### src/rtl/mem_stream_reader_if.sv
// -----------------------------------------------------------------------------
// mem_stream_reader_if
//
// Bundles every non-clock, non-reset signal of mem_stream_reader.
//   Command   : start, base_addr, count, dw          (controller -> reader)
//   Status    : busy, done                           (reader -> controller)
//   Memory    : mem_we, mem_dw, mem_addr, mem_in     (reader -> memory)
//               mem_out                              (memory -> reader)
//   Stream    : out_valid, out_data, out_last        (reader -> consumer)
//               out_ready                            (consumer -> reader)
//
// Modports:
//   slave  - the reader itself
//   master - everything around it (controller, memory and consumer)
// -----------------------------------------------------------------------------
`ifndef MEM_ADDR_WIDTH
`define MEM_ADDR_WIDTH 32
`endif
`ifndef MEM_DATA_WIDTH
`define MEM_DATA_WIDTH 64
`endif

interface mem_stream_reader_if #(
  parameter int ADDR_W = `MEM_ADDR_WIDTH,
  parameter int DATA_W = `MEM_DATA_WIDTH
);
  logic              start;
  logic [ADDR_W-1:0] base_addr;
  logic [15:0]       count;
  logic [1:0]        dw;
  logic              busy;
  logic              done;

  logic              mem_we;
  logic [1:0]        mem_dw;
  logic [ADDR_W-1:0] mem_addr;
  logic [DATA_W-1:0] mem_in;
  logic [DATA_W-1:0] mem_out;

  logic              out_valid;
  logic              out_ready;
  logic [DATA_W-1:0] out_data;
  logic              out_last;

  modport slave (
    input  start, base_addr, count, dw, mem_out, out_ready,
    output busy, done, mem_we, mem_dw, mem_addr, mem_in, out_valid, out_data, out_last
  );

  modport master (
    output start, base_addr, count, dw, mem_out, out_ready,
    input  busy, done, mem_we, mem_dw, mem_addr, mem_in, out_valid, out_data, out_last
  );
endinterface

### src/rtl/mem_stream_reader.sv
// -----------------------------------------------------------------------------
// mem_stream_reader
//
// Streams `count` elements of size (8 << dw) bits from a fixed-latency memory,
// starting at byte address base_addr, onto a valid/ready output stream.
// Reads are issued one per cycle as long as the reads still in flight plus
// the elements already buffered leave room in the output FIFO, so returning
// data always has a slot and nothing is dropped under backpressure.
//
// Ports:
//   clk    - single clock, rising edge
//   reset  - synchronous, active-high
//   bus    - mem_stream_reader_if.slave (command, status, memory, stream)
//
// Parameters:
//   ADDR_W - byte-address width
//   DATA_W - memory data width
//   RD_LAT - cycles from mem_addr to valid mem_out (>= 1)
//   FIFO_D - output buffer depth (>= RD_LAT + 1)
// -----------------------------------------------------------------------------
`ifndef MEM_ADDR_WIDTH
`define MEM_ADDR_WIDTH 32
`endif
`ifndef MEM_DATA_WIDTH
`define MEM_DATA_WIDTH 64
`endif

module mem_stream_reader #(
  parameter int ADDR_W = `MEM_ADDR_WIDTH,
  parameter int DATA_W = `MEM_DATA_WIDTH,
  parameter int RD_LAT = 2,
  parameter int FIFO_D = 4
) (
  input  logic               clk,
  input  logic               reset,
  mem_stream_reader_if.slave bus
);

  localparam logic [1:0] ST_IDLE  = 2'd0;
  localparam logic [1:0] ST_RUN   = 2'd1;
  localparam logic [1:0] ST_DRAIN = 2'd2;
  localparam logic [1:0] ST_DONE  = 2'd3;

  localparam int CNT_W = $clog2(FIFO_D + 1);
  localparam int PTR_W = (FIFO_D > 1) ? $clog2(FIFO_D) : 1;
  localparam int SUM_W = CNT_W + 2;

  logic [1:0]        state_q, state_d;
  logic [ADDR_W-1:0] addr_q, addr_d;
  logic [1:0]        dw_q, dw_d;
  logic [15:0]       count_q, count_d;
  logic [15:0]       rd_cnt_q, rd_cnt_d;     // reads issued so far
  logic [15:0]       out_cnt_q, out_cnt_d;   // elements handed to the consumer
  logic [RD_LAT-1:0] inflight_q, inflight_d; // bit i: a read issued i+1 cycles ago

  logic [DATA_W-1:0] fifo_mem [FIFO_D];
  logic [PTR_W-1:0]  wr_ptr_q, wr_ptr_d;
  logic [PTR_W-1:0]  rd_ptr_q, rd_ptr_d;
  logic [CNT_W-1:0]  fifo_cnt_q, fifo_cnt_d;

  logic [SUM_W-1:0]  outstanding;
  logic [SUM_W-1:0]  used;
  logic [ADDR_W-1:0] stride;
  logic [DATA_W-1:0] elem_mask;
  logic              issue, push, pop, out_valid;
  logic              last_issue, last_pop;

  function automatic logic [PTR_W-1:0] ptr_inc(input logic [PTR_W-1:0] p);
    return (p == PTR_W'(FIFO_D - 1)) ? '0 : p + PTR_W'(1);
  endfunction

  // ---------------------------------------------------------------------------
  // Read issue and return tracking
  // ---------------------------------------------------------------------------
  // NOTE: every variable written in always_comb gets a default first, so no
  // path through the block can leave it unassigned and infer a latch.
  always_comb begin
    outstanding = '0;
    for (int i = 0; i < RD_LAT; i++) begin
      outstanding = outstanding + SUM_W'(inflight_q[i]);
    end
  end

  // Every in-flight read already owns a FIFO slot, so the FIFO cannot overflow.
  assign used       = outstanding + SUM_W'(fifo_cnt_q);
  assign issue      = (state_q == ST_RUN) && (used < SUM_W'(FIFO_D));
  assign last_issue = issue && (rd_cnt_q == count_q - 16'd1);
  assign stride     = ADDR_W'(1) << dw_q;

  always_comb begin
    inflight_d    = '0;
    inflight_d[0] = issue;
    for (int i = 1; i < RD_LAT; i++) begin
      inflight_d[i] = inflight_q[i-1];
    end
  end

  // A read leaving the tracking pipe has its data on mem_out this cycle.
  assign push = inflight_q[RD_LAT-1];

  always_comb begin
    elem_mask = '1;
    if (dw_q != 2'd3) begin
      elem_mask = (DATA_W'(1) << (8 << dw_q)) - DATA_W'(1);
    end
  end

  // ---------------------------------------------------------------------------
  // Output FIFO (first-word-fall-through)
  // ---------------------------------------------------------------------------
  assign out_valid = (fifo_cnt_q != '0);
  assign pop       = out_valid && bus.out_ready;
  assign last_pop  = pop && (out_cnt_q == count_q - 16'd1);

  always_comb begin
    wr_ptr_d   = push ? ptr_inc(wr_ptr_q) : wr_ptr_q;
    rd_ptr_d   = pop  ? ptr_inc(rd_ptr_q) : rd_ptr_q;
    fifo_cnt_d = fifo_cnt_q;
    case ({push, pop})
      2'b10:   fifo_cnt_d = fifo_cnt_q + CNT_W'(1);
      2'b01:   fifo_cnt_d = fifo_cnt_q - CNT_W'(1);
      default: fifo_cnt_d = fifo_cnt_q;
    endcase
  end

  // NOTE: the storage array is deliberately left out of reset; the pointers
  // and occupancy count are reset, so stale contents are never observable.
  always_ff @(posedge clk) begin
    if (push) begin
      fifo_mem[wr_ptr_q] <= bus.mem_out & elem_mask;
    end
  end

  // ---------------------------------------------------------------------------
  // Transfer control
  // ---------------------------------------------------------------------------
  always_comb begin
    state_d   = state_q;
    addr_d    = addr_q;
    dw_d      = dw_q;
    count_d   = count_q;
    rd_cnt_d  = rd_cnt_q;
    out_cnt_d = out_cnt_q;

    case (state_q)
      ST_IDLE: begin
        if (bus.start) begin
          dw_d      = bus.dw;
          count_d   = bus.count;
          rd_cnt_d  = '0;
          out_cnt_d = '0;
          if (bus.count != 16'd0) begin
            addr_d  = bus.base_addr;
            state_d = ST_RUN;
          end else begin
            // Nothing to read: mem_addr keeps its old value.
            state_d = ST_DONE;
          end
        end
      end
      ST_RUN:   if (last_issue) state_d = ST_DRAIN;
      ST_DRAIN: if (last_pop)   state_d = ST_DONE;
      ST_DONE:  state_d = ST_IDLE;
      default:  state_d = ST_IDLE;
    endcase

    // mem_addr shows the read being issued; it advances only after a read
    // goes out and stops on the final address of the transfer.
    if (issue) begin
      rd_cnt_d = rd_cnt_q + 16'd1;
      if (!last_issue) begin
        addr_d = addr_q + stride;
      end
    end
    if (pop) begin
      out_cnt_d = out_cnt_q + 16'd1;
    end
  end

  // NOTE: sequential state is updated with non-blocking assignments only, so
  // every register samples the pre-edge value of every other register.
  always_ff @(posedge clk) begin
    if (reset) begin
      state_q    <= ST_IDLE;
      addr_q     <= '0;
      dw_q       <= '0;
      count_q    <= '0;
      rd_cnt_q   <= '0;
      out_cnt_q  <= '0;
      inflight_q <= '0;
      wr_ptr_q   <= '0;
      rd_ptr_q   <= '0;
      fifo_cnt_q <= '0;
    end else begin
      state_q    <= state_d;
      addr_q     <= addr_d;
      dw_q       <= dw_d;
      count_q    <= count_d;
      rd_cnt_q   <= rd_cnt_d;
      out_cnt_q  <= out_cnt_d;
      inflight_q <= inflight_d;
      wr_ptr_q   <= wr_ptr_d;
      rd_ptr_q   <= rd_ptr_d;
      fifo_cnt_q <= fifo_cnt_d;
    end
  end

  // A push into a full FIFO without a simultaneous pop would overwrite live data.
  a_no_fifo_overflow: assert property (@(posedge clk) disable iff (reset)
    !(push && !pop && (fifo_cnt_q == CNT_W'(FIFO_D))));

  // ---------------------------------------------------------------------------
  // Outputs
  // ---------------------------------------------------------------------------
  assign bus.busy      = (state_q == ST_RUN) || (state_q == ST_DRAIN);
  assign bus.done      = (state_q == ST_DONE);
  assign bus.mem_we    = 1'b0;
  assign bus.mem_in    = '0;
  assign bus.mem_dw    = dw_q;
  assign bus.mem_addr  = addr_q;
  assign bus.out_valid = out_valid;
  assign bus.out_data  = out_valid ? fifo_mem[rd_ptr_q] : '0;
  assign bus.out_last  = out_valid && (out_cnt_q == count_q - 16'd1);

endmodule
### src/flat_wrapper.sv
// flat-port wrapper written by rule: the top's interface ports become plain ports
module mem_stream_reader_flat 
#(
  parameter int ADDR_W = `MEM_ADDR_WIDTH,
  parameter int DATA_W = `MEM_DATA_WIDTH,
  parameter int RD_LAT = 2,
  parameter int FIFO_D = 4
)
  (clk, reset, bus_start, bus_base_addr, bus_count, bus_dw, bus_mem_out, bus_out_ready, bus_busy, bus_done, bus_mem_we, bus_mem_dw, bus_mem_addr, bus_mem_in, bus_out_valid, bus_out_data, bus_out_last);
  mem_stream_reader_if #(.ADDR_W(ADDR_W), .DATA_W(DATA_W)) bus_i ();
  input  logic clk;
  input  logic reset;
  input wire logic [$bits(bus_i.start)-1:0] bus_start;
  input wire logic [$bits(bus_i.base_addr)-1:0] bus_base_addr;
  input wire logic [$bits(bus_i.count)-1:0] bus_count;
  input wire logic [$bits(bus_i.dw)-1:0] bus_dw;
  input wire logic [$bits(bus_i.mem_out)-1:0] bus_mem_out;
  input wire logic [$bits(bus_i.out_ready)-1:0] bus_out_ready;
  output wire logic [$bits(bus_i.busy)-1:0] bus_busy;
  output wire logic [$bits(bus_i.done)-1:0] bus_done;
  output wire logic [$bits(bus_i.mem_we)-1:0] bus_mem_we;
  output wire logic [$bits(bus_i.mem_dw)-1:0] bus_mem_dw;
  output wire logic [$bits(bus_i.mem_addr)-1:0] bus_mem_addr;
  output wire logic [$bits(bus_i.mem_in)-1:0] bus_mem_in;
  output wire logic [$bits(bus_i.out_valid)-1:0] bus_out_valid;
  output wire logic [$bits(bus_i.out_data)-1:0] bus_out_data;
  output wire logic [$bits(bus_i.out_last)-1:0] bus_out_last;
  assign bus_i.start = bus_start;
  assign bus_i.base_addr = bus_base_addr;
  assign bus_i.count = bus_count;
  assign bus_i.dw = bus_dw;
  assign bus_i.mem_out = bus_mem_out;
  assign bus_i.out_ready = bus_out_ready;
  assign bus_busy = bus_i.busy;
  assign bus_done = bus_i.done;
  assign bus_mem_we = bus_i.mem_we;
  assign bus_mem_dw = bus_i.mem_dw;
  assign bus_mem_addr = bus_i.mem_addr;
  assign bus_mem_in = bus_i.mem_in;
  assign bus_out_valid = bus_i.out_valid;
  assign bus_out_data = bus_i.out_data;
  assign bus_out_last = bus_i.out_last;
  mem_stream_reader #(.ADDR_W(ADDR_W), .DATA_W(DATA_W), .RD_LAT(RD_LAT), .FIFO_D(FIFO_D)) u_core (.clk(clk), .reset(reset), .bus(bus_i));
endmodule
### config.mk
export PLATFORM = ihp-sg13g2
export DESIGN_NAME = mem_stream_reader_flat
export DESIGN_NICKNAME = d
export VERILOG_FILES = /design/src/rtl/mem_stream_reader_if.sv /design/src/rtl/mem_stream_reader.sv /design/src/flat_wrapper.sv
export SDC_FILE = /design/constraint.sdc
export NUM_CORES = 1
export LEC_CHECK = 0
export BUFFER_PORTS_ARGS = -buffer_cell sg13g2_buf_2
export CAP_MARGIN = 10
export CORE_MARGIN = 20
export CORE_UTILIZATION = 52
export CTS_CLUSTER_DIAMETER = 150
export DETAILED_ROUTE_END_ITERATION = 10
export PLACE_DENSITY_LB_ADDON = 0.12
export SLEW_MARGIN = 20
export SYNTH_ARGS = -nofsm -noshare
export SYNTH_HDL_FRONTEND = slang
export SYNTH_SLANG_ARGS = --single-unit
### constraint.sdc
create_clock -name clk -period 2.1 [get_ports clk]
set_clock_uncertainty 0.2 [all_clocks]
set_input_delay 0 -clock clk [delete_from_list [all_inputs] [get_ports clk]]
set_output_delay 0 -clock clk [all_outputs]
set_load 0.01 [all_outputs]
======== Yosys cells after proc, flatten, opt, wreduce, memory -nomap -nowiden ========
Memory sizes are Yosys's and may differ from the RTL's. A register that Yosys moved wholly into a read port is not among the register bits.
Index checks and enable logic that the tools add are counted.
operators by class
  add/sub/neg operators ................... 11
  magnitude comparators ................... 1
  eq/ne operators ......................... 13
  shift-type cells ........................ 3
  multiplexer cells ....................... 23
  bitwise gates (word level) .............. 1
  reduce and logical (&&, ||, !) cells .... 18
operators with widths
  operator                                                               count
  32-bit two-way mux                                                     5
  64-bit two-way mux                                                     2
  64-bit bitwise AND                                                     1
  16-bit two-way mux                                                     4
  1-bit by 32-bit << shifter with 64-bit output, first input constant    1
  64-bit by 2-bit subtractor with 64-bit output, second input constant   1
  16-bit by 1-bit adder with 16-bit output, second input constant        2
  32-bit adder                                                           1
  16-bit equality test                                                   2
  1-bit by 2-bit << shifter with 32-bit output, first input constant     1
  4-bit by 2-bit << shifter with 32-bit output, first input constant     1
  2-bit two-way mux                                                      8
  16-bit nonzero test                                                    1
  16-bit by 1-bit subtractor with 16-bit output, second input constant   1
  2-bit equality test, second input constant                             5
  2-bit nonzero test                                                     5
  2-bit one-hot mux with 4 select lines                                  1
  3-bit one-hot mux with 2 select lines                                  1
  2-bit AND reduction                                                    3
  5-bit by 3-bit adder with 5-bit output                                 1
  1-bit logical AND                                                      5
  5-bit by 3-bit < comparator with 1-bit output, second input constant   1
  2-bit by 1-bit adder with 2-bit output, second input constant          2
  2-bit by 1-bit equality test with 1-bit output, second input constant  2
  10 further kinds                                                       13
storage, ports and cells
  flip-flop bits (word level) ............. 93
  bits in writable memories ............... 256
  bits of input ports ..................... 118
  memories kept ........................... 1
memory list
  name             words  bits a word  rd ports  clocked after memory_dff  write ports  RTL line                 source
  u_core.fifo_mem  4      64           1         1                         1            mem_stream_reader.sv:56  logic [DATA_W-1:0] fifo_mem [FIFO_D];

======== Depth between registers and ports, before layout ========
Gate-level depths: netlist of run 1.
  depth after elaboration ................. 7
  depth in mapped cells ................... 13
  gate-level depth less buffers ........... 8

======== Worst setup path after synthesis of run 1 ========
OpenSTA, ideal clock, no wires.
  kind .................................... register to register
  start point ............................. register u_core.count_q[3]
  end point ............................... register u_core.addr_q[9] (netlist: u_core.bus.mem_addr[9])
  arrival ................................. 1.656 ns
  data required time ...................... 1.774 ns
  setup slack ............................. 0.118 ns
  cell stages (with the launch flop) ...... 13
  clock period less this slack ............ 1.982 ns
  path through ............................ dfrbpq_1 buf_8 or3_1 buf_4 nor4_2 nand3_1 a221oi_1 and4_1 a21o_2 buf_8 buf_8 mux2_1 a21oi_1
on the way
  longest elaborated chain between the ends .. 5
RTL lines
  what                                           RTL line                  source
  from (decl)                                    mem_stream_reader.sv:51   logic [15:0] count_q, count_d;
  from (signal assigned)                         mem_stream_reader.sv:198  count_q <= count_d;
  16-bit by 1-bit subtractor with 16-bit output  mem_stream_reader.sv:87   assign last_issue = issue && (rd_cnt_q == count_q - 16'd1);
  16-bit equality test                           mem_stream_reader.sv:87
  1-bit logical AND                              mem_stream_reader.sv:87
  32-bit two-way mux                             mem_stream_reader.sv:171  if (!last_issue) begin
  32-bit two-way mux                             mem_stream_reader.sv:169  if (issue) begin
  to (signal assigned)                           mem_stream_reader.sv:196  addr_q <= addr_d;
  to (decl)                                      mem_stream_reader.sv:49   logic [ADDR_W-1:0] addr_q, addr_d;
Every way passes these cells.
A chain may end at the register's enable or synchronous reset.

======== Worst setup path after layout of run 1 ========
  start point ............................. register u_core.count_q[2]
  end point ............................... register u_core.addr_q[11] (netlist: u_core.bus.mem_addr[11])
The elaborated chain is that of the path after synthesis.

==> results of run 1 <==
## tightest hold or removal path, stage by stage
cell	delay, ns
dlygate4sd3_1	0.36
buf_2	0.08
nand2_1	0.04
a21oi_1	0.05
## repair_timing
action	in CTS	in global routing
endpoints found under the hold margin	337	0
gates resized for setup	13	25
hold buffers	124	0
pin swaps	12	38
setup buffers	8	21
setup endpoints to repair	32	37
## stage by stage
step / hold WS [ns] / TNS [ns] / total power (uW) / setup slack (ns) / utilization (%)
after floorplan: -0.0942 / 0 / 12000 / 0.118 / -
after global placement: -0.0205 / -0.119 / 12900 / -0.0208 / 60.3
after detailed placement: -0.0176 / -0.759 / 13000 / -0.0649 / 60.3
after CTS: 0.00477 / -0.00290 / 18700 / -0.00290 / 67.5
after global routing: 0.00791 / -2.55 / 19300 / -0.118 / 67.9
final: 0.0396 / 0 / 18700 / 0.0156 / 67.9
## cells in the final DEF (no fill, tap or decap), types with 9 or more instances in the layout
cell	count
nand4_1	18
and3_1	9
dlygate4sd3_1	124
and4_1	9
nor2b_1	87
dfrbpq_1	344
or2_1	15
tiehi	351
mux4_1	64
xor2_1	13
buf_2	241
inv_1	37
nand2b_1	26
nor2_1	69
mux2_1	56
nand3b_1	12
a21oi_2	9
a22oi_1	46
buf_1	214
buf_8	21
xnor2_1	21
nor4_1	9
and2_1	30
a21oi_1	95
nor3_2	9
o21ai_1	266
buf_16	48
tielo	65
nand3_1	30
nand2_1	383
nor3_1	16
## power breakdown
part / internal (uW) / switching, uW
Clock: 3620 / 1940
Sequential: 9500 / 266
Combinational: 1790 / 1570
## logic make-up after synthesis
logic type | synth area share (%)
DFF | 50.6
other | 0.0427
xor gates and xnor gates | 1.45
AOI/OAI and AO/OA | 12.0
buffers and inverters | 7.45
and+or+nand+nor | 18.3
muxes | 10.2
## state kept, by name, summed over array words and instances (netlist names), named ones only
name,flops
u_core.rd_ptr_q,2
u_core.fifo_mem,256
u_core.wr_ptr_q,2
u_core.inflight_q,2
u_core.fifo_cnt_q,3
u_core.state_q,2
u_core.out_cnt_q,16
u_core.bus.mem_dw,2
u_core.rd_cnt_q,16
u_core.bus.mem_addr,32
u_core.count_q,16
## layer usage
metal   part of all wire (%)  vias up
Metal5                0.0084        -
Metal4                   2.1        2
Metal3                    43      273
Metal2                    55     7178
Metal1                     -     8233
## final cells by class
class | count | area, um^2 | area share [%]
Inverter | 36 | 196 | 0.453
Tie cell | 416 | 3020 | 6.98
Multi-Input combinational cell | 1329 | 14400 | 33.3
Clock buffer | 57 | 2390 | 5.53
Timing Repair Buffer | 591 | 6050 | 14.0
Sequential cell | 351 | 17200 | 39.8
Clock inverter | 1 | 5.44 | 0.0126
## path summary, 6_finish.rpt
| check | cells past startpoint | startpoint | to |
|---|---|---|---|
| worst min register to register | 2 | u_core.fifo_mem[1][52] | u_core.fifo_mem[1][52] |
| worst max-delay path | 10 | u_core.count_q[2] | u_core.bus.mem_addr[11] |
| worst min-delay path | 4 | bus_count[9] | u_core.count_q[9] |
| worst max register to register | 10 | u_core.count_q[2] | u_core.bus.mem_addr[11] |
## Yosys cell counts, drive strengths merged, types with 30 or more instances
| master | n | area share [%] |
|---|---|---|
| a21oi | 104 | 2.8 |
| a22oi | 46 | 1.5 |
| and2 | 31 | 0.83 |
| buf | 285 | 6.9 |
| dfrbpq | 351 | 51 |
| inv | 36 | 0.58 |
| mux2 | 56 | 3.0 |
| mux4 | 64 | 7.2 |
| nand2 | 383 | 8.2 |
| nand3 | 30 | 0.80 |
| nor2 | 70 | 1.5 |
| nor2b | 87 | 2.3 |
| o21ai | 266 | 7.1 |
==> results_dict.tcl, run 1 <==
set metrics [dict create \
    outcome "finished clean" \
    top_level_ports 285 \
    gr-usage-all-layers_pct 10.4 \
    timing.critical_path.arrival_ns 2.07 \
    drc 0 \
    detailroute.wirelength.metal4_um 1490 \
    cts_tree "done" \
    cts_inserted_buffers 53 \
    die-height_um 296 \
    routedLengthmetal2_um 39500 \
    syn-mean-instance-area_um2 17.0 \
    vias 15700 \
    cts-root-to-sink-buffers 3 \
    postPlaceCellArea_um2 38400 \
    route.detailed.vias_per_inst 5.64 \
    route.detailed.wl_per_inst_um 25.7 \
    grt_max_degree 9 \
    clkSinkCount 351 \
    place.port_buffers 219 \
    clock_tree.root_cell "buf_8" \
    areaGrowthSynthToFinish_pct 27.2 \
    fin_area_um2 43200 \
    cts.reportedPaths.clkPinSlew_ns 0.03 \
    count_of_unique_library_cells_instantiated_by_yosys 36 \
    globalRoutemetal2Util_pct 26.4 \
    first_iteration_detailed_routing_drc_count 740 \
    place.gp.congestion 0.573 \
    ff2ff_setup_slack_ns 0.02 \
    layout.cells.non_filler 2781 \
    crit_family "simple AND/OR/NAND/NOR gates" \
    worst_path_largest_cell_delay_ns 0.23 \
    die-width_um 296 \
    crit_chain "buf_1 -> nor4_2 -> and2_1 -> o21ai_1 -> a221oi_1 -> and4_1 -> a21o_2 -> buf_8 -> mux2_1 -> a21oi_1" \
    final_hold_viol_count 0 \
    cp-end-kind "flip-flop" \
    global_route.usage.metal4_pct 0.0195 \
    worst_skew_pair.late_latency_ns 0.33 \
    setup.worst_path.class "reg2reg" \
    worst_setup_path_start_kind "flip-flop" \
    timing.final.crit_share_pct 99.3 \
    syn_inst 2003 \
    num-fill-cells 2999 \
    postSynthRegisterBits 351 \
    setup-violations-final 0 \
    overflow 0 \
    crit_slowest_cell "nor4_2" \
    h-tree-depth 3 \
    drt_pre_antenna_iters 5 \
    cp_data_required_time_ns 2.09 \
    tapCellCount 0 \
    crit_path_max_fanout 8 \
    seq_area_frac_synth_pct 50.6 \
    num-nets-final 2896 \
    power.static_leakage_uw 1.59 \
    ys.flop_type "dfrbpq_1" \
    post-route-min-period_ns 2.08 \
    vias_in_the_first_global_route 16000 \
    placement_rows 66 \
    initial_core_util_pct 53.4 \
    power-per-cell-area_nw_per_um2 432 \
    vdd.ir_drop.worst_uv 14100 \
    final_layout_size_suffix_gt1_share_pct 12.4 \
    global_route.peak_usage_layer "Metal2" \
    worst_slew_margin_rel_pct 84.7 \
    syn-cell-area_um2 34000 \
    worst_slew_pin_slew_ns 0.384 \
    num_antenna_cells 0 \
    dp.cells 2572 \
    drv_fanout 0 \
    grt_setup_unrepaired "true" \
    max_cap_viol_count 0 \
    postRouteWirelength_um 71400 \
    global_route.usage.metal3_pct 16.0 \
    ys_warn_count 1 \
    grt_pass1_wl_um 110000 \
    dp_hpwl_um 54500 \
    dieArea_um2 87500 \
    antenna_left 0 \
    slew_violations 0 \
    grt_antenna_before_repair 0 \
    max_clock_freq_mhz 480 \
    critPathBufInv 2 \
    floorplan.core_area_um2 63700 \
    worstHoldPathType "in2reg" \
    metal3RoutedLength_um 30500 \
]
Power figures use the tool's default switching activity.
==> run 2, diff against run 1 <==
Settings changed: CORE_UTILIZATION 52 to 53, CTS_BUF_LIST set to sg13g2_buf_8, CTS_CLUSTER_SIZE set to 6.
==> run 2 against run 1 <==
Critical endpoint is now u_core.bus.mem_addr[12]; non-clock buffer count is 14 higher; sequential power hardly changed; flip-flop and latch count stayed put; global-route usage is 0.13 points higher; combinational power hardly changed; sequential share of layout area is 0.24 points higher; power is 4.4% lower; clock power is 15% lower; via count is 2.4% higher; the flow now finishes with violations (fanout limit, setup timing).
==> results_dict.tcl, run 2 (same netlist as run 1, synthesis figures left out) <==
set metrics [dict create \
    setup-violations-final 11 \
    top_level_ports 285 \
    layout_setup_ws_ns -0.0387 \
    die-width_um 293 \
    initial_core_util_pct 53.9 \
    grt_max_degree 17 \
    worst_r2r_path_depth 11 \
    cts_inserted_buffers 76 \
    grt_pass1_wl_um 109000 \
    largest_register_ffs 256 \
    seq_area_um2 17200 \
    switching_share_pct 20.7 \
    min-delay-start "bus_count[9]" \
    dieArea_um2 86000 \
    route.detailed.vias_per_inst 5.70 \
    gr-usage-all-layers_pct 10.5 \
    post-route-min-period_ns 2.14 \
    tapCellCount 0 \
    place.port_buffers 219 \
    p_int_uw 14200 \
    final_hold_viol_count 0 \
    drv_fanout 1 \
    cts_tree "done" \
    drc 0 \
    floorplan.core_area_um2 63100 \
    commonest_cells_after_routing_fill_and_taps_aside "nand2_1 (383), tiehi (351), dfrbpq_1 (341), o21ai_1 (266), buf_2 (249)" \
    area_of_the_multi_input_gates_um2 14400 \
    worst_skew_pair.late_latency_ns 0.33 \
    min_to "u_core.count_q[9]" \
    placement_rows 66 \
    postPlaceCellArea_um2 38300 \
    vdd.ir_drop.worst_uv 6040 \
    antenna_left 0 \
    num-fill-cells 2969 \
    route.detailed.wl_per_inst_um 25.3 \
    violated_checks "fanout limit, setup timing" \
    vias 16100 \
    worst_slew_margin_rel_pct 82.1 \
    slew_violations 0 \
    areaGrowthSynthToFinish_pct 26.4 \
    timing.final.crit_share_pct 102 \
    pwr-share-seq_pct 54.6 \
    final_layout_size_suffix_gt1_share_pct 13.8 \
    worst_setup_path_start_kind "flip-flop" \
    fin_area_um2 43000 \
    place.gp.congestion 0.562 \
    grt_setup_unrepaired "true" \
    first_iteration_detailed_routing_drc_count 855 \
    grt_antenna_before_repair 0 \
    num_antenna_cells 0 \
    dp_hpwl_um 53800 \
    cts.reportedPaths.clkPinSlew_ns 0.03 \
    max_clock_freq_mhz 468 \
    max_cap_viol_count 0 \
    cts-root-to-sink-buffers 3 \
    num-nets-final 2933 \
    overflow 0 \
    whs_path_depth 4 \
    clock_tree.root_cell "buf_8" \
    power_uw 17900 \
    comb_power_share_pct 18.9 \
    ff2ff_setup_slack_ns -0.04 \
    clock_power_share_pct 26.5 \
    launch_instance_of_the_worst_register_to_register_path "u_core.count_q[3]" \
    register_name_with_the_most_flops "u_core.fifo_mem" \
    power.static_leakage_uw 1.55 \
    postRouteWirelength_um 71400 \
    setup.worst_path.class "reg2reg" \
    cp-end-kind "flip-flop" \
    dp_worst_setup_slack_ns -0.236 \
    cp_data_required_time_ns 2.10 \
    worst_slew_pin_slew_ns 0.450 \
    worstHoldPathType "in2reg" \
    die-height_um 293 \
    h-tree-depth 4 \
    worstReg2RegEnd "u_core.bus.mem_addr[12]" \
    vias_in_the_first_global_route 16100 \
    mostFrequentLayoutCell "nand2_1" \
    p_switching_uw 3700 \
    power-per-cell-area_nw_per_um2 415 \
    clkSinkCount 351 \
    timing.critical_path.arrival_ns 2.14 \
    outcome "complete, but fails checks" \
    crit_path_max_fanout 7 \
    drt_pre_antenna_iters 5 \
]
run 2: how the worst max path moves through the flow:
| stage | endpoint | from |
|---|---|---|
| detailed placement | u_core.out_cnt_q[8] | u_core.fifo_cnt_q[0] |
| finish | u_core.bus.mem_addr[12] | u_core.count_q[3] |
| global route | bus_out_last | u_core.count_q[0] |
| global placement | u_core.out_cnt_q[8] | u_core.fifo_cnt_q[0] |
| CTS | bus_out_last | u_core.count_q[10] |
| floorplan | u_core.bus.mem_addr[9] | u_core.count_q[3] |
run 2: final cells by class:
class	count	area share, %
Sequential cell	351	40.0
Multi-Input combinational cell	1329	33.6
Timing Repair Buffer	605	14.4
Tie cell	416	7.02
Clock buffer	82	4.50
Inverter	36	0.456
run 2: repair_timing:
item / in CTS / in global routing
setup buffers: 19 / 22
endpoints found under the hold margin: 321 / 1
endpoints found under the setup margin: 102 / 34
pin swaps: 14 / 24
gates resized for setup: 19 / 48
hold buffers: 127 / 1
run 2: worst max-delay path, cell delays in order, from the launching register on:
cell and delay (ns):
dfrbpq_2 0.21, nor4_2 0.21, buf_1 0.12, nand3_1 0.12, mux2_1 0.17, a22oi_1 0.11
nor4_2 0.18, a21o_2 0.24, buf_2 0.11, buf_8 0.08, mux2_1 0.17, a21oi_2 0.07
run 2: power groups by stage:
stage | registers, uW | clock network, uW | logic (uW)
final | 9760 | 4730 | 3370
after global routing | 9810 | 5050 | 3650
after CTS | 9760 | 4780 | 3280
after detailed placement | 9830 | 0 | 3090
after global placement | 9810 | 0 | 3050
after floorplan | 9710 | 0 | 2330
run 2: per-layer routing:
layer	vias to the layer above	routed length (um)	track usage (%)
Metal2	7380	38600	26.4
Metal5	-	22	0
Metal3	387	30600	16.5
Metal1	8298	-	-
Metal4	4	2240	0.110
run 2: per-stage QoR:
stage / util [%] / instances / hold WS [ns] / TNS (ns)
after global placement: 60.7 / 2571 / -0.0169 / -1.97
after detailed placement: 60.7 / 2571 / -0.0138 / -4.34
final: 68.1 / 2819 / 0.0324 / -0.187
after CTS: 67.4 / 2799 / 0.00128 / -0.00275
after global routing: 68.1 / 2819 / 0.0000610 / -1.81
after floorplan: - / 2417 / -0.0942 / 0
